Note: the PDK is modified. The flow below ran on IHP SG13G2 with a modified .lib file, in which the cells' delays, pin capacitances and power were randomly rescaled. The results are therefore not those of the original IHP SG13G2. The other PDK files (.lef, .gds, wire RC) are unchanged.

**config.mk**
```make
export PLATFORM = ihp-sg13g2
export DESIGN_NAME = rule110_seed_loader
export DESIGN_NICKNAME = d
export VERILOG_FILES = /design/src/rtl/rule110_seed_loader.sv
export SDC_FILE = /design/constraint.sdc
export NUM_CORES = 1
export LEC_CHECK = 0
export ABC_AREA = 1
export BUFFER_PORTS_ARGS = -buffer_cell sg13g2_buf_2
export CAP_MARGIN = 5
export CORE_MARGIN = 35
export CORE_UTILIZATION = 54
export CTS_CLUSTER_SIZE = 6
export DETAILED_ROUTE_END_ITERATION = 10
export LIB_FILES = /design/modified/sg13g2_stdcell_typ_1p20V_25C.lib
export PLACE_DENSITY = 0.83
export SETUP_SLACK_MARGIN = 0.5
export SLEW_MARGIN = 15
export SYNTH_ARGS = -nofsm -noshare
export SYNTH_HDL_FRONTEND = slang
export SYNTH_SLANG_ARGS = --single-unit
```
**constraint.sdc**
```tcl
create_clock -name clk -period 7.1 [get_ports clk]
set_input_delay 1.42 -clock clk [delete_from_list [all_inputs] [get_ports clk]]
set_output_delay 1.42 -clock clk [all_outputs]
set_load 0.02 [all_outputs]
```
**src/rtl/rule110_seed_loader.sv**
```systemverilog
// rule110_seed_loader
// Front end of the 512-cell Rule 110 automaton. It collects a stream of
// WORD_W-bit seed words into the CELLS-wide data bus and then issues a
// one-cycle load strobe.
// Optional feature macro: RULE110_LOADER_CNT_EN. When it is defined, the block
// adds a RUN state that counts the generations after each load. It then reports
// done when gen_limit is reached. The default build leaves the macro undefined,
// and the loader then returns to IDLE straight after the load cycle.
module rule110_seed_loader #(
  parameter int WORD_W = 32,
  parameter int CELLS  = 512
) (
  input  logic              clk,
  input  logic              areset,
  input  logic              s_valid,
  output logic              s_ready,
  input  logic [WORD_W-1:0] s_data,
  input  logic              s_last,
`ifdef RULE110_LOADER_CNT_EN
  input  logic [15:0]       gen_limit,
  output logic [15:0]       gen_count,
  output logic              done,
`endif
  output logic              load,
  output logic [CELLS-1:0]  data,
  output logic              busy,
  output logic              frame_short
);

  localparam int BEATS  = CELLS / WORD_W;
  localparam int BEAT_W = (BEATS > 1) ? $clog2(BEATS) : 1;
  localparam logic [BEAT_W-1:0] LAST_BEAT = BEAT_W'(BEATS - 1);

`ifdef RULE110_LOADER_CNT_EN
  typedef enum logic [1:0] {IDLE, FILL, LOAD, RUN} state_t;
`else
  typedef enum logic [1:0] {IDLE, FILL, LOAD} state_t;
`endif

  state_t            state_q, state_d;
  logic [BEAT_W-1:0] beat_q, beat_d;
  logic [CELLS-1:0]  data_q, data_d;
  logic              load_q, load_d;
  logic              short_q, short_d;
`ifdef RULE110_LOADER_CNT_EN
  logic [15:0]       limit_q, limit_d;
  logic [15:0]       count_q, count_d;
  logic              done_q, done_d;
`endif

  logic              accept;
  logic              first_beat;
  logic [BEAT_W-1:0] cur_beat;
  logic              frame_end;

  // Only LOAD refuses words. Every state except IDLE counts as busy.
  assign s_ready    = (state_q != LOAD);
  assign busy       = (state_q != IDLE);
  assign accept     = s_valid && s_ready;
  // Any word taken outside FILL opens a new frame and always lands in slot 0.
  assign first_beat = accept && (state_q != FILL);
  assign cur_beat   = first_beat ? '0 : beat_q;
  assign frame_end  = accept && (s_last || (cur_beat == LAST_BEAT));

  genvar gi;
  generate
    for (gi = 0; gi < BEATS; gi++) begin : g_word
      // Each word slot takes the accepted word when its index matches.
      // A frame's first beat also clears the slot.
      assign data_d[gi*WORD_W +: WORD_W] =
          (accept && (cur_beat == BEAT_W'(gi))) ? s_data :
          first_beat                            ? {WORD_W{1'b0}} :
                                                  data_q[gi*WORD_W +: WORD_W];
    end
  endgenerate

  // Next-state logic: frame assembly, load strobe and generation counting.
  always_comb begin
    state_d = state_q;
    beat_d  = beat_q;
    load_d  = 1'b0;
    short_d = 1'b0;
`ifdef RULE110_LOADER_CNT_EN
    limit_d = limit_q;
    count_d = count_q;
    done_d  = 1'b0;
`endif
    case (state_q)
      LOAD: begin
`ifdef RULE110_LOADER_CNT_EN
        state_d = RUN;
        limit_d = gen_limit;
        count_d = 16'd0;
`else
        state_d = IDLE;
`endif
      end
`ifdef RULE110_LOADER_CNT_EN
      RUN: begin
        // An accepted word aborts the run. The count freezes and no done is produced.
        if (!accept) begin
          if ((limit_q != 16'd0) && (count_q == limit_q - 16'd1)) begin
            count_d = limit_q;
            done_d  = 1'b1;
            state_d = IDLE;
          end else if (count_q != 16'hFFFF) begin
            count_d = count_q + 16'd1;
          end
        end
      end
`endif
      default: ;
    endcase
    if (accept) begin
      if (frame_end) begin
        state_d = LOAD;
        load_d  = 1'b1;
        short_d = (cur_beat != LAST_BEAT);
        beat_d  = '0;
      end else begin
        state_d = FILL;
        beat_d  = cur_beat + 1'b1;
      end
    end
  end

  // State register. The asynchronous reset discards any partial frame.
  always_ff @(posedge clk or posedge areset) begin
    if (areset) begin
      state_q <= IDLE;
      beat_q  <= '0;
      data_q  <= '0;
      load_q  <= 1'b0;
      short_q <= 1'b0;
`ifdef RULE110_LOADER_CNT_EN
      limit_q <= 16'd0;
      count_q <= 16'd0;
      done_q  <= 1'b0;
`endif
    end else begin
      state_q <= state_d;
      beat_q  <= beat_d;
      data_q  <= data_d;
      load_q  <= load_d;
      short_q <= short_d;
`ifdef RULE110_LOADER_CNT_EN
      limit_q <= limit_d;
      count_q <= count_d;
      done_q  <= done_d;
`endif
    end
  end

  assign load        = load_q;
  assign data        = data_q;
  assign frame_short = short_q;
`ifdef RULE110_LOADER_CNT_EN
  assign gen_count   = count_q;
  assign done        = done_q;
`endif

endmodule

```
**ihp-sg13g2_excerpts/config.mk**
```make
# Excerpt of ihp-sg13g2/config.mk
# The design's config.mk overrides what is set with ?=.
export DONT_USE_CELLS += \
sg13g2_lgcp_1 \
sg13g2_sighold \
sg13g2_slgcp_1 \
sg13g2_dfrbp_2
export IO_PLACER_V ?= Metal2
export IO_PLACER_H ?= Metal3
export MIN_ROUTING_LAYER    ?= Metal2
export MAX_ROUTING_LAYER    ?= Metal5
```
**ihp-sg13g2_excerpts/tech.lef**
```lef
# Excerpt of ihp-sg13g2/lef/sg13g2_tech.lef
LAYER Metal1
  TYPE ROUTING ;
  DIRECTION HORIZONTAL ;
  PITCH 0.42 ;
  WIDTH 0.16 ;
END Metal1
LAYER Metal2
  TYPE ROUTING ;
  DIRECTION VERTICAL ;
  PITCH 0.48 ;
  WIDTH 0.20 ;
END Metal2
LAYER Metal3
  TYPE ROUTING ;
  DIRECTION HORIZONTAL ;
  PITCH 0.42 ;
  WIDTH 0.20 ;
END Metal3
LAYER Metal4
  TYPE ROUTING ;
  DIRECTION VERTICAL ;
  PITCH 0.48 ;
  WIDTH 0.20 ;
END Metal4
LAYER Metal5
  TYPE ROUTING ;
  DIRECTION HORIZONTAL ;
  PITCH 0.42 ;
  WIDTH 0.20 ;
END Metal5
# Excerpt of ihp-sg13g2/lef/sg13g2_stdcell.lef
SITE CoreSite
  CLASS CORE ;
  SIZE 0.48 BY 3.78 ;
END CoreSite
```
**ihp-sg13g2_excerpts/setRC.tcl**
```tcl
# Excerpt of ihp-sg13g2/setRC.tcl
# Resistance in kohm and capacitance in pF, per um of wire. Final timing uses extracted values instead.
set_layer_rc -layer Metal2 -resistance 2.53519E-03 -capacitance 1.69121E-04
set_layer_rc -layer Metal3 -resistance 1.54329E-03 -capacitance 1.82832E-04
set_layer_rc -layer Metal4 -resistance 6.31424E-04 -capacitance 1.66454E-04
set_layer_rc -layer Metal5 -resistance 6.84051E-04 -capacitance 8.57431E-05
set_wire_rc -signal -resistance 2.07259E-03 -capacitance 1.73072E-04
set_wire_rc -clock -resistance 2.48603E-03 -capacitance 1.44812E-04
```
**ihp-sg13g2_excerpts/modified/cells.lib**
```liberty
/* modified .lib: these are not the original PDK's values */
/* An excerpt, not the whole library; the values are the modified ones that the flow read. Cells:
   for some kinds of gate, the type with the most instances after synthesis of the first run. It
   also covers part of the worst setup path after layout of the first run. Delay tables are given
   for some arcs of that path, cut to the rows and columns near its slews and loads. Where several
   tables fit an arc's edges, the slowest sets its delay; tables that set no delay on this path are
   left out. The other tables are samples, cut to their first index points. Everything else is left
   out. */
/* /design/modified/sg13g2_stdcell_typ_1p20V_25C.lib (modified) */
library (sg13g2_stdcell_typ_1p20V_25C) {
  delay_model : table_lookup;
  capacitive_load_unit (1,pf);
  leakage_power_unit : "1pW";
  time_unit : "1ns";
  voltage_unit : "1V";
  input_threshold_pct_fall : 50;
  input_threshold_pct_rise : 50;
  nom_voltage : 1.2;
  output_threshold_pct_fall : 50;
  output_threshold_pct_rise : 50;
  slew_lower_threshold_pct_fall : 20;
  slew_lower_threshold_pct_rise : 20;
  slew_upper_threshold_pct_fall : 80;
  slew_upper_threshold_pct_rise : 80;
  power_lut_template (POWER_7x7ds1) {
    variable_1 : input_transition_time;
    variable_2 : total_output_net_capacitance;
  }
  lu_table_template (TIMING_DELAY_7x7ds1) {
    variable_1 : input_net_transition;
    variable_2 : total_output_net_capacitance;
  }
  power_lut_template (passive_POWER_7x1ds1) {
    variable_1 : input_transition_time;
  }
  cell (sg13g2_a21oi_1) {
    area : 9.072;
    cell_leakage_power : 54.949;
    pin (Y) {
      direction : "output";
      function : "!((A1*A2)+B1)";
      timing () {
        related_pin : "A1";
        timing_sense : negative_unate;
        timing_type : combinational;
        cell_rise (TIMING_DELAY_7x7ds1) {
          index_1 ("0.0186, 0.0966, 0.174");
          index_2 ("0.001, 0.0234, 0.039");
          values ( \
            "0.0422192, 0.160833, 0.241862", \
            "0.065383, 0.190046, 0.271457", \
            "0.0780629, 0.214607, 0.297054" \
          );
        }
      }
    }
    pin (A1) {
      direction : "input";
      capacitance : 0.00256183;
      rise_capacitance : 0.00253803;
      fall_capacitance : 0.00258563;
    }
    pin (A2) {
      direction : "input";
      capacitance : 0.00259207;
      rise_capacitance : 0.00263145;
      fall_capacitance : 0.00255269;
    }
    pin (B1) {
      direction : "input";
      capacitance : 0.00244655;
      rise_capacitance : 0.00250648;
      fall_capacitance : 0.00238662;
    }
  }
  cell (sg13g2_buf_1) {
    area : 7.2576;
    cell_leakage_power : 39.7141;
    pin (X) {
      direction : "output";
      function : "A";
      timing () {
        related_pin : "A";
        timing_sense : positive_unate;
        timing_type : combinational;
        cell_rise (TIMING_DELAY_7x7ds1) {
          index_1 ("0.0186, 0.0966, 0.174, 0.3294");
          index_2 ("0.0234, 0.039, 0.0648, 0.108");
          values ( \
            "0.0657295, 0.0905679, 0.131567, 0.200052", \
            "0.08506, 0.109939, 0.150873, 0.219464", \
            "0.097344, 0.122176, 0.163179, 0.231678", \
            "0.115541, 0.140326, 0.181144, 0.249563" \
          );
        }
      }
    }
    pin (A) {
      direction : "input";
      capacitance : 0.00153911;
      rise_capacitance : 0.00155906;
      fall_capacitance : 0.00151915;
    }
  }
  cell (sg13g2_buf_2) {
    area : 9.072;
    pin (X) {
      direction : "output";
      function : "A";
      timing () {
        related_pin : "A";
        timing_sense : positive_unate;
        timing_type : combinational;
        cell_fall (TIMING_DELAY_7x7ds1) {
          index_1 ("0.0186, 0.0966");
          index_2 ("0.001, 0.0468, 0.078");
          values ( \
            "0.0347972, 0.0698638, 0.0898924", \
            "0.0554774, 0.0912849, 0.111362" \
          );
        }
      }
    }
    pin (A) {
      direction : "input";
      capacitance : 0.0017811;
      rise_capacitance : 0.00181084;
      fall_capacitance : 0.00175135;
    }
  }
  cell (sg13g2_dfrbpq_1) {
    area : 48.9888;
    cell_leakage_power : 260.363;
    pin (Q) {
      direction : "output";
      function : "IQ";
      timing () {
        related_pin : "CLK";
        timing_sense : non_unate;
        timing_type : rising_edge;
        cell_rise (TIMING_DELAY_7x7ds1) {
          index_1 ("0.0186, 0.0966, 0.174");
          index_2 ("0.001, 0.0234");
          values ( \
            "0.114108, 0.161736", \
            "0.141535, 0.189582", \
            "0.160273, 0.208232" \
          );
        }
      }
    }
    pin (CLK) {
      direction : "input";
      capacitance : 0.00207726;
      rise_capacitance : 0.00222701;
      fall_capacitance : 0.00190255;
      internal_power () {
        rise_power (passive_POWER_7x1ds1) {
          index_1 ("0.0186, 0.0966");
          values ( \
            "0.0163493, 0.0157775" \
          );
        }
      }
    }
    pin (D) {
      direction : "input";
      capacitance : 0.00106471;
      rise_capacitance : 0.00105715;
      fall_capacitance : 0.00107229;
    }
    pin (RESET_B) {
      direction : "input";
      capacitance : 0.00381499;
      rise_capacitance : 0.00382244;
      fall_capacitance : 0.00380879;
    }
    ff (IQ,IQN) {
      clear : "RESET_B'";
      clocked_on : "CLK";
      next_state : "D";
    }
  }
  cell (sg13g2_inv_1) {
    area : 5.4432;
    cell_leakage_power : 28.9815;
    pin (Y) {
      direction : "output";
      function : "!(A)";
      timing () {
        related_pin : "A";
        timing_sense : negative_unate;
        timing_type : combinational;
        cell_rise (TIMING_DELAY_7x7ds1) {
          index_1 ("0.0186, 0.0966, 0.174");
          index_2 ("0.001, 0.0234");
          values ( \
            "0.0131614, 0.054334", \
            "0.0254934, 0.0815226", \
            "0.031654, 0.103059" \
          );
        }
      }
    }
    pin (A) {
      direction : "input";
      capacitance : 0.00240866;
      rise_capacitance : 0.00245213;
      fall_capacitance : 0.0023652;
    }
  }
  cell (sg13g2_nand2_1) {
    area : 7.2576;
    pin (Y) {
      direction : "output";
      function : "!(A*B)";
      timing () {
        related_pin : "A";
        timing_sense : negative_unate;
        timing_type : combinational;
        cell_rise (TIMING_DELAY_7x7ds1) {
          index_1 ("0.0186, 0.0966, 0.174");
          index_2 ("0.0234, 0.039");
          values ( \
            "0.0625394, 0.0936691", \
            "0.0932494, 0.12549", \
            "0.117582, 0.153672" \
          );
        }
      }
    }
    pin (A) {
      direction : "input";
      capacitance : 0.00288593;
      rise_capacitance : 0.00292764;
      fall_capacitance : 0.00284422;
    }
    pin (B) {
      direction : "input";
      capacitance : 0.00297812;
      rise_capacitance : 0.00309603;
      fall_capacitance : 0.0028602;
    }
  }
  cell (sg13g2_nand3_1) {
    area : 9.072;
    cell_leakage_power : 52.3109;
    pin (Y) {
      direction : "output";
      function : "!(A*B*C)";
      internal_power () {
        related_pin : "C";
        rise_power (POWER_7x7ds1) {
          index_1 ("0.0186, 0.0966, 0.174");
          index_2 ("0.001, 0.0234");
          values ( \
            "0.00363226, 0.00365067", \
            "0.00330436, 0.00348588", \
            "0.00339685, 0.00339877" \
          );
        }
      }
    }
    pin (A) {
      direction : "input";
      capacitance : 0.00287977;
      rise_capacitance : 0.00291574;
      fall_capacitance : 0.0028438;
    }
    pin (B) {
      direction : "input";
      capacitance : 0.00300949;
      rise_capacitance : 0.00311491;
      fall_capacitance : 0.00290407;
    }
    pin (C) {
      direction : "input";
      capacitance : 0.00297917;
      rise_capacitance : 0.00310025;
      fall_capacitance : 0.00285809;
    }
  }
  cell (sg13g2_nor2b_1) {
    area : 9.072;
    cell_leakage_power : 70.3393;
    pin (Y) {
      direction : "output";
      function : "!(A+!B_N)";
    }
    pin (A) {
      direction : "input";
      capacitance : 0.00292348;
      rise_capacitance : 0.00299738;
      fall_capacitance : 0.00284958;
    }
    pin (B_N) {
      direction : "input";
      capacitance : 0.00226593;
      rise_capacitance : 0.00229613;
      fall_capacitance : 0.00223574;
    }
  }
  cell (sg13g2_nor2b_2) {
    area : 12.7008;
    pin (Y) {
      direction : "output";
      function : "!(A+!B_N)";
      timing () {
        related_pin : "B_N";
        timing_sense : positive_unate;
        timing_type : combinational;
        cell_fall (TIMING_DELAY_7x7ds1) {
          index_1 ("0.0186, 0.0966, 0.174");
          index_2 ("0.001, 0.0468");
          values ( \
            "0.0413293, 0.0765684", \
            "0.0630356, 0.098894", \
            "0.0775744, 0.114256" \
          );
        }
      }
    }
    pin (A) {
      direction : "input";
      capacitance : 0.00567165;
      rise_capacitance : 0.00582798;
      fall_capacitance : 0.00551533;
    }
    pin (B_N) {
      direction : "input";
      capacitance : 0.00268047;
      rise_capacitance : 0.00272502;
      fall_capacitance : 0.00263592;
    }
  }
  cell (sg13g2_o21ai_1) {
    area : 9.072;
    cell_leakage_power : 62.0536;
    pin (Y) {
      direction : "output";
      function : "!((A1+A2)*B1)";
      timing () {
        related_pin : "B1";
        timing_sense : negative_unate;
        timing_type : combinational;
        when : "(!A1 * A2)";
        cell_rise (TIMING_DELAY_7x7ds1) {
          index_1 ("0.0186, 0.0966, 0.174");
          index_2 ("0.001, 0.0234, 0.039");
          values ( \
            "0.0170373, 0.067511, 0.101498", \
            "0.0324948, 0.0957164, 0.130443", \
            "0.040633, 0.119243, 0.156813" \
          );
        }
      }
      internal_power () {
        related_pin : "B1";
        rise_power (POWER_7x7ds1) {
          index_1 ("0.0186, 0.0966");
          index_2 ("0.001, 0.0234, 0.039");
          values ( \
            "0.0024166, 0.00314943, 0.00313855", \
            "0.00219775, 0.00281263, 0.00286824" \
          );
        }
      }
    }
    pin (A1) {
      direction : "input";
      capacitance : 0.00242752;
      rise_capacitance : 0.00249421;
      fall_capacitance : 0.00236082;
    }
    pin (A2) {
      direction : "input";
      capacitance : 0.00240523;
      rise_capacitance : 0.00253983;
      fall_capacitance : 0.00227064;
    }
    pin (B1) {
      direction : "input";
      capacitance : 0.00231093;
      rise_capacitance : 0.00237573;
      fall_capacitance : 0.00224614;
    }
  }
}
```
(results with the modified .lib)
* Cells and area after synthesis of the first run, for the excerpt's cell types
** Cells by type
- dfrbpq_1 :: number 520, total area 25474.2 um^2
- nand3_1 :: number 481, total area 4363.6 um^2
- o21ai_1 :: number 328, total area 2975.6 um^2
- nand2_1 :: number 163, total area 1183.0 um^2
- inv_1 :: number 135, total area 734.8 um^2
- buf_1 :: number 122, total area 885.4 um^2
- nor2b_1 :: number 66, total area 598.8 um^2
- buf_2 :: number 38, total area 344.7 um^2
- a21oi_1 :: number 35, total area 317.5 um^2
- nor2b_2 :: number 4, total area 50.8 um^2
- other types (12) :: number 224, total area 3109.9 um^2
- total :: number 2116, total area 40038.4 um^2

* Cell delays on the worst setup path of the routed design of the first run
With extracted wires. A load is pins plus wire; the timer also models wire resistance, so a delay can differ from the table's value at that load.
** Launch
- Path type :: input to register
- Input arrival :: 1.4200 ns
** Arcs
- buf_2 :: timing arc A -> X, edge in and out fall -> fall, wire delay to the input 0.0004 ns, input slew 0.0008 ns, fanout 3, load capacitance 0.0109 pF, cell delay 0.0376 ns
- nor2b_2 :: timing arc B_N -> Y, edge in and out fall -> fall, wire delay to the input 0.0001 ns, input slew 0.0162 ns, fanout 4, load capacitance 0.0164 pF, cell delay 0.0524 ns
- nand2_1 :: timing arc A -> Y, edge in and out fall -> rise, wire delay to the input 0.0001 ns, input slew 0.0243 ns, fanout 6, load capacitance 0.0327 pF, cell delay 0.0831 ns
- buf_1 :: timing arc A -> X, edge in and out rise -> rise, wire delay to the input 0.0005 ns, input slew 0.1027 ns, fanout 8, load capacitance 0.0397 pF, cell delay 0.1117 ns
- buf_1 :: timing arc A -> X, edge in and out rise -> rise, wire delay to the input 0.0003 ns, input slew 0.0951 ns, fanout 8, load capacitance 0.0448 pF, cell delay 0.1179 ns
- buf_1 :: timing arc A -> X, edge in and out rise -> rise, wire delay to the input 0.0016 ns, input slew 0.1068 ns, fanout 8, load capacitance 0.0318 pF, cell delay 0.0998 ns
- buf_1 :: timing arc A -> X, edge in and out rise -> rise, wire delay to the input 0.0004 ns, input slew 0.0771 ns, fanout 6, load capacitance 0.0288 pF, cell delay 0.0886 ns
- buf_1 :: timing arc A -> X, edge in and out rise -> rise, wire delay to the input 0.0004 ns, input slew 0.0704 ns, fanout 8, load capacitance 0.0393 pF, cell delay 0.1036 ns
- buf_1 :: timing arc A -> X, edge in and out rise -> rise, wire delay to the input 0.0007 ns, input slew 0.0942 ns, fanout 7, load capacitance 0.0314 pF, cell delay 0.0968 ns
- buf_1 :: timing arc A -> X, edge in and out rise -> rise, wire delay to the input 0.0005 ns, input slew 0.0763 ns, fanout 8, load capacitance 0.0369 pF, cell delay 0.1013 ns
- buf_1 :: timing arc A -> X, edge in and out rise -> rise, wire delay to the input 0.0006 ns, input slew 0.0889 ns, fanout 8, load capacitance 0.0370 pF, cell delay 0.1047 ns
- nand3_1 :: timing arc C -> Y, edge in and out rise -> fall, wire delay to the input 0.0003 ns, input slew 0.0891 ns, fanout 1, load capacitance 0.0080 pF, cell delay 0.0894 ns
- o21ai_1 :: timing arc B1 -> Y, edge in and out fall -> rise, wire delay to the input 0.0002 ns, input slew 0.0689 ns, fanout 1, load capacitance 0.0059 pF, cell delay 0.0398 ns
** At the end point
- Data arrival time :: 2.5525 ns
- Required time :: 7.1952 ns
- Path slack :: 4.6427 ns

(results with the modified .lib)
==> flow_summary_export.csv, run 1 <==
group,metric,value,unit
synth,syn_inst,2116,
global_route,grt_pass1_wl,167900,µm
route,routed_wl,120000,µm
pwr,power_density,215.8,nW/µm²
timing,drv_slew,0,
synth,yosys_warnings,1,
min_path,min_path_type,"flip-flop to flip-flop",
timing,tns,0,ns
die,core_area,73040,µm²
die,taps,0,
timing,finalCritPeriodShare,34.61,%
global_route,grt_overflow_total,0,
timing,rsz0062_at_grt,"no",
cts,post_cts_resized,0,
timing,period_minus_slack,2.457,ns
final_layout,seqCellArea,25470,µm²
pwr,switching_share,10.76,%
final_layout,finish.utilization,68.28,%
pwr,seqPwrFrac,57.3,%
global_route,grt_max_degree,17,
pwr,pwr-share-comb,4.6,%
global_route,antenna_found_initial,0,
final_layout,diodes,0,
synth,synth_seq_cells,520,
synth,syn_avg_cell_area,18.92,µm²
place,portBuffers,551,
worst_setup_path,crit_required,7.20,ns
cts,post-cts-setup-buffer-count,0,
pwr,p_switching,1.158,mW
pwr,internal_power,9.603,mW
place,dp.cells,2782,
synth,netlist_area,40040,µm²
cts,clock_latency,0.19,ns
cts,clk_pin_slew,0.01,ns
status,outcome,"finished, violations left",
final_layout,layout_common_cells,"551 x buf_2, 520 x dfrbpq_1, 481 x nand3_1",
final_layout,mostFrequentLayoutCell,"buf_2",
route,viasPerCell,6.769,
cts,cts_buffer_depth,3,
die,die_h,342.3,µm
route,ant_nets,0,
pwr,p_leak,1017,nW
final_layout,drive_gt1_share,25.35,%
final_layout,final_area,49870,µm²
pwr,max-vdd-ir-drop,4.164,mV
pwr,p_clk_share,38.1,%
timing,hold_viol,0,
cts,cts_tree,"done",
cts,cts.sinks,520,
cts,hold_buffers,0,
timing,max_slew_margin,89.67,%
place,dp_hpwl,93530,µm
synth,synth-seq-area-share,63.62,%
final_layout,layout.cells.non_filler,2896,
die,dieArea,117200,µm²
cts,cts_root_buffer,"buf_8",
place,placed_area,44760,µm²
route,wire_per_inst,41.43,µm
timing,fin_skew,0.005508,ns
synth,yosysUniqueCellTypes,22,
worst_setup_path,criticalPathCategory,"input pin to flip-flop",
place,gp_congestion,0.6261,
cts,cts_max_level,4,
die,start_util,54.82,%
timing,drv_fanout,1,
synth,syn_nets,2152,
status,violations,"fanout limit",
die,die_w,342.3,µm
route,drtIter0Drc,1617,
timing,setup_viol,0,
die,fp-row-count,71,
final_layout,multi_input_area,10910,µm²
final_layout,fill_cells,3059,
final_layout,fin_nets,2924,
worst_setup_path,start_kind,"input pin",
job,cap_violations,0,
worst_setup_path,cp.arrival,2.55,ns
worst_setup_path,cp_max_fo,8,
global_route,grt_pass1_vias,19370,
timing,fmax,406.9,MHz
route,first_pass_iters,5,
global_route,grt_usage,12.75,%
die,ioPinCount,552,
route,remaining_drc_errors,0,
route,vias,19600,
cts,cts_buffers,104,
worst_setup_path,cp-end-kind,"flip-flop",
timing,worst_pin_slew,0.2590,ns
final_layout,syn_to_final_growth,24.56,%
[power by group through the flow]
| stage | Sequential, mW | Combinational (mW) | Clock, mW |
|---|---|---|---|
| floorplan | 6.29 | 0.227 | 0 |
| global placement | 6.18 | 0.475 | 0 |
| detailed placement | 6.18 | 0.490 | 0 |
| CTS | 6.16 | 0.495 | 4.09 |
| global route | 6.17 | 0.531 | 4.20 |
| finish | 6.16 | 0.498 | 4.10 |
[cells in the mapped netlist]
master    count  area (µm²)
nor2b_1      66       598.8
nand3_1     481        4364
a21oi_2      30       435.5
buf_2        38       344.7
buf_4        47       682.2
inv_2         1       7.258
nor3_1       33       299.4
buf_8        36       849.1
buf_1       122       885.4
nor3_2        5       81.65
nand2_1     163        1183
nor2_2        4       43.55
nand2_2      24       261.3
nor2_1       37       268.5
nand2b_1      3       27.22
o21ai_1     328        2976
buf_16        3       136.1
a21oi_1      35       317.5
dfrbpq_1    520       25470
nor2b_2       4       50.80
inv_1       135       734.8
inv_8         1       18.14
[registers in the layout, summed over array words and instances, names as in the netlist]
signal       flops
state_q          2
frame_short      1
load             1
beat_q           4
data           512
[cells by family (layout without fill, tap and decap cells)]
kind of cell	Yosys count	count (layout)	synth area share, %
and+or+nand+nor	820	820	17.93
DFF	520	520	63.62
AOI/OAI and AO/OA	393	393	9.313
buffers and inverters	383	1163	9.136
[layer usage]
| layer | wire, µm | track usage [%] | part of all wire (%) | vias up |
|---|---|---|---|---|
| Metal2 | 55070 | 28.74 | 46 | 9617 |
| Metal3 | 58590 | 22.22 | 49 | 930 |
| Metal5 | 149 | 0 | 0.12 | - |
| Metal1 | - | - | - | 9036 |
| Metal4 | 6181 | 0.6352 | 5.2 | 21 |
[worst paths after layout]
path	start	endpoint	slack, ns	cells past startpoint
max in group asynchronous	areset	data[444]	4.76	10
setup reg to reg	state_q[0]	data[460]	5.74	12
hold reg to reg	data[295]	data[295]	0.19	2
setup / recovery	s_valid	data[460]	4.64	13
hold / removal	data[295]	data[295]	0.19	2
min in group asynchronous	areset	data[328]	1.44	2
[worst max-delay path: stages]
cell	delay (ns)
buf_2	0.04
nor2b_2	0.05
nand2_1	0.08
buf_1	0.11
buf_1	0.12
buf_1	0.10
buf_1	0.09
buf_1	0.10
buf_1	0.10
buf_1	0.10
buf_1	0.10
nand3_1	0.09
o21ai_1	0.04
[through the flow]
| stage | setup slack (ns) | hold slack (ns) | total power, mW |
|---|---|---|---|
| 6_report | 4.643 | 0.1946 | 10.76 |
| 5_1_grt | 4.601 | 0.2009 | 10.90 |
| 4_1_cts | 4.717 | 0.1952 | 10.74 |
| 3_5_place_dp | 4.523 | 0.1921 | 6.672 |
| 3_3_place_gp | 4.618 | 0.1897 | 6.655 |
| 2_1_floorplan | 1.501 | 0.1999 | 6.521 |
[cell type report]
type	instances	area share (%)
inverter	137	1.524
multi-input combinational	1213	21.87
timing repair buffer	912	15.28
sequential	520	51.08
clock buffer	113	10.23
clock inverter	1	0.01455
Power figures use the tool's default switching activity.
==> inputs of run 2 (changes only) <==
--- a/config.mk
+++ b/config.mk
@@ -5,15 +5,15 @@
 export SDC_FILE = /design/constraint.sdc
 export NUM_CORES = 1
 export LEC_CHECK = 0
-export ABC_AREA = 1
+export ABC_AREA = 0
 export BUFFER_PORTS_ARGS = -buffer_cell sg13g2_buf_2
 export CAP_MARGIN = 5
 export CORE_MARGIN = 35
-export CORE_UTILIZATION = 54
+export CORE_UTILIZATION = 49
 export CTS_CLUSTER_SIZE = 6
 export DETAILED_ROUTE_END_ITERATION = 10
 export LIB_FILES = /design/modified/sg13g2_stdcell_typ_1p20V_25C.lib
-export PLACE_DENSITY = 0.83
+export PLACE_DENSITY = 0.8
 export SETUP_SLACK_MARGIN = 0.5
 export SLEW_MARGIN = 15
 export SYNTH_ARGS = -nofsm -noshare
==> constraint.sdc (replaced) <==
create_clock -name clk -period 2.1 [get_ports clk]
set_input_delay 0.42 -clock clk [delete_from_list [all_inputs] [get_ports clk]]
set_output_delay 0.42 -clock clk [all_outputs]
set_load 0.02 [all_outputs]
(results with the modified .lib)
==> flow_summary_export.csv, run 2 <==
group,metric,value,unit
status,outcome,"finished, violations left",
status,violations,"fanout limit",
pwr,power,36.92,mW
worst_setup_path,cp.arrival,1.45,ns
final_layout,drive_gt1_share,24.60,%
timing,drv_fanout,1,
synth,yosys-top-cells-area,"dfrbpq_1 64%, a21o_1 9.3%, and2_1 6.6%",
pwr,p_leak,1245,nW
synth,ys_top_cells_by_count,"520 x dfrbpq_1, 289 x a21o_1, 288 x and2_1, 200 x inv_1, 198 x nand2_1",
cts,post-cts-setup-buffer-count,0,
final_layout,layout_common_cells,"551 x buf_2, 520 x dfrbpq_1, 303 x buf_1",
cts,post_cts_resized,0,
timing,setup_viol,0,
timing,fin_skew,0.004749,ns
route,wl_metal3,69210,µm
place,dp_hpwl,96790,µm
route,wl_metal4,2075,µm
route,first_pass_iters,5,
synth,yosysUniqueCellTypes,30,
route,wire_per_inst,44.20,µm
worst_setup_path,start_kind,"input pin",
route,remaining_drc_errors,0,
final_layout,seqCellArea,25470,µm²
timing,period_minus_slack,1.391,ns
global_route,antenna_found_initial,0,
route,viasPerCell,6.226,
place,placed_area,44790,µm²
global_route,grt_overflow_total,0,
route,drtIter0Drc,1206,
final_layout,diodes,0,
job,cap_violations,0,
synth,syn_inst,2013,
timing,hold_viol,0,
global_route,grt_usage,12.31,%
synth,synth_comb_area_leader,"compound AO/OA/AOI/OAI gates",
cts,hold_buffers,0,
timing,tns,0,ns
place,gp_congestion,0.6662,
timing,fmax,719.0,MHz
global_route,grt_pass1_vias,18210,
final_layout,fin_nets,2817,
final_layout,mostFrequentLayoutCell,"buf_2",
synth,yosys_warnings,1,
synth,synth_xor_area_share,0,%
synth,synth_flop_cell,"dfrbpq_1",
synth,synth-simple-area-share,12.74,%
route,metal2Wirelength,51170,µm
cts,cts_buffers,104,
min_path,min_path_type,"flip-flop to flip-flop",
global_route,grt_max_degree,17,
global_route,grt_pass1_wl,169600,µm
synth,syn_nets,2049,
worst_setup_path,cp-end-kind,"flip-flop",
timing,drv_slew,0,
cts,cts_buffer_depth,3,
final_layout,largest_reg_flops,512,
synth,yosys.area.top_type_share,64.30,%
die,ioPinCount,552,
pwr,max-vdd-ir-drop,17.60,mV
worst_setup_path,criticalPathCategory,"input pin to flip-flop",
route,vias,17360,
die,core_area,79490,µm²
die,fp-row-count,74,
timing,finalCritPeriodShare,66.23,%
synth,syn_avg_cell_area,19.68,µm²
timing,rsz0062_at_grt,"no",
die,start_util,49.84,%
cts,clock_latency,0.15,ns
cts,cts.sinks,520,
cts,cts_max_level,4,
synth,yosys-mux-area-fraction,1.145,%
synth,synth-seq-area-share,64.30,%
worst_setup_path,crit_required,2.16,ns
die,die_h,354.3,µm
worst_setup_path,cp_max_fo,8,
final_layout,fill_cells,3643,
cts,cts_root_buffer,"buf_16",
route,ant_nets,0,
timing,max_slew_margin,83.85,%
synth,synth-compound-area-share,13.93,%
cts,cts_tree,"done",
synth,yosysTopAreaCell,"dfrbpq_1",
cts,clk_pin_slew,0.01,ns
final_layout,syn_to_final_growth,26.01,%
place,portBuffers,551,
die,taps,0,
synth,synth_seq_cells,520,
final_layout,multi_input_area,11020,µm²
die,dieArea,125600,µm²
synth,synth.most_common_cell,"dfrbpq_1",
pwr,power_density,739.5,nW/µm²
final_layout,final_area,49920,µm²
synth,netlist_area,39620,µm²
die,die_w,354.3,µm
route,routed_wl,123300,µm
timing,worst_pin_slew,0.4050,ns
[run 2: area by class of cell]
type,count,share of cell area [%]
clock inverter,1,0.01454
multi-input combinational,1101,22.07
clock buffer,113,10.27
timing repair buffer,854,14.42
sequential,520,51.03
inverter,200,2.206
[run 2: cells by family (layout without fill, tap and decap cells)]
kind of cell,count (synthesis),in the layout
DFF,520,520
buffers and inverters,392,1168
AOI/OAI and AO/OA,492,492
muxes,25,25
and+or+nand+nor,584,584
[run 2: per-stage QoR]
stage	hold slack (ns)	util (%)	instances	setup WS, ns
after detailed placement	0.1911	56.35	2675	0.5717
after floorplan	0.2227	-	2013	1.015
after CTS	0.1943	62.81	2789	0.7778
after global routing	0.2000	62.81	2789	0.6694
after global placement	0.1892	56.35	2675	0.6064
final	0.1942	62.81	2789	0.7091
[run 2: power by group]
part | internal (mW) | switching (mW)
Combinational | 0.786 | 1.28
Clock | 11.3 | 2.72
Sequential | 20.7 | 0.154
Total | 32.8 | 4.15
[run 2: critical path, stage by stage]
cell and delay (ns):
buf_2 0.05, buf_1 0.08, nand2b_1 0.20, nor3_2 0.19
buf_1 0.12, buf_1 0.11, buf_1 0.10, and2_1 0.10
a21o_1 0.08
[run 2: routing by layer]
metal | vias to the layer above | global-route usage [%] | part of all wire [%]
Metal5 | - | 0.2592 | 0.66
Metal4 | 31 | 0.03640 | 1.7
Metal3 | 442 | 25.01 | 56
Metal2 | 8504 | 23.53 | 42
Metal1 | 8387 | - | -
[run 2: path summary, 6_finish.rpt]
check	start	end	slack, ns	cells after the start
max in group asynchronous	areset	data[57]	1.09	7
worst max register to register	state_q[0]	data[439]	0.78	9
worst max-delay path	s_valid	data[69]	0.71	9
min in group asynchronous	areset	data[164]	0.47	3
worst min-delay path	data[386]	data[386]	0.19	2
worst min register to register	data[386]	data[386]	0.19	2
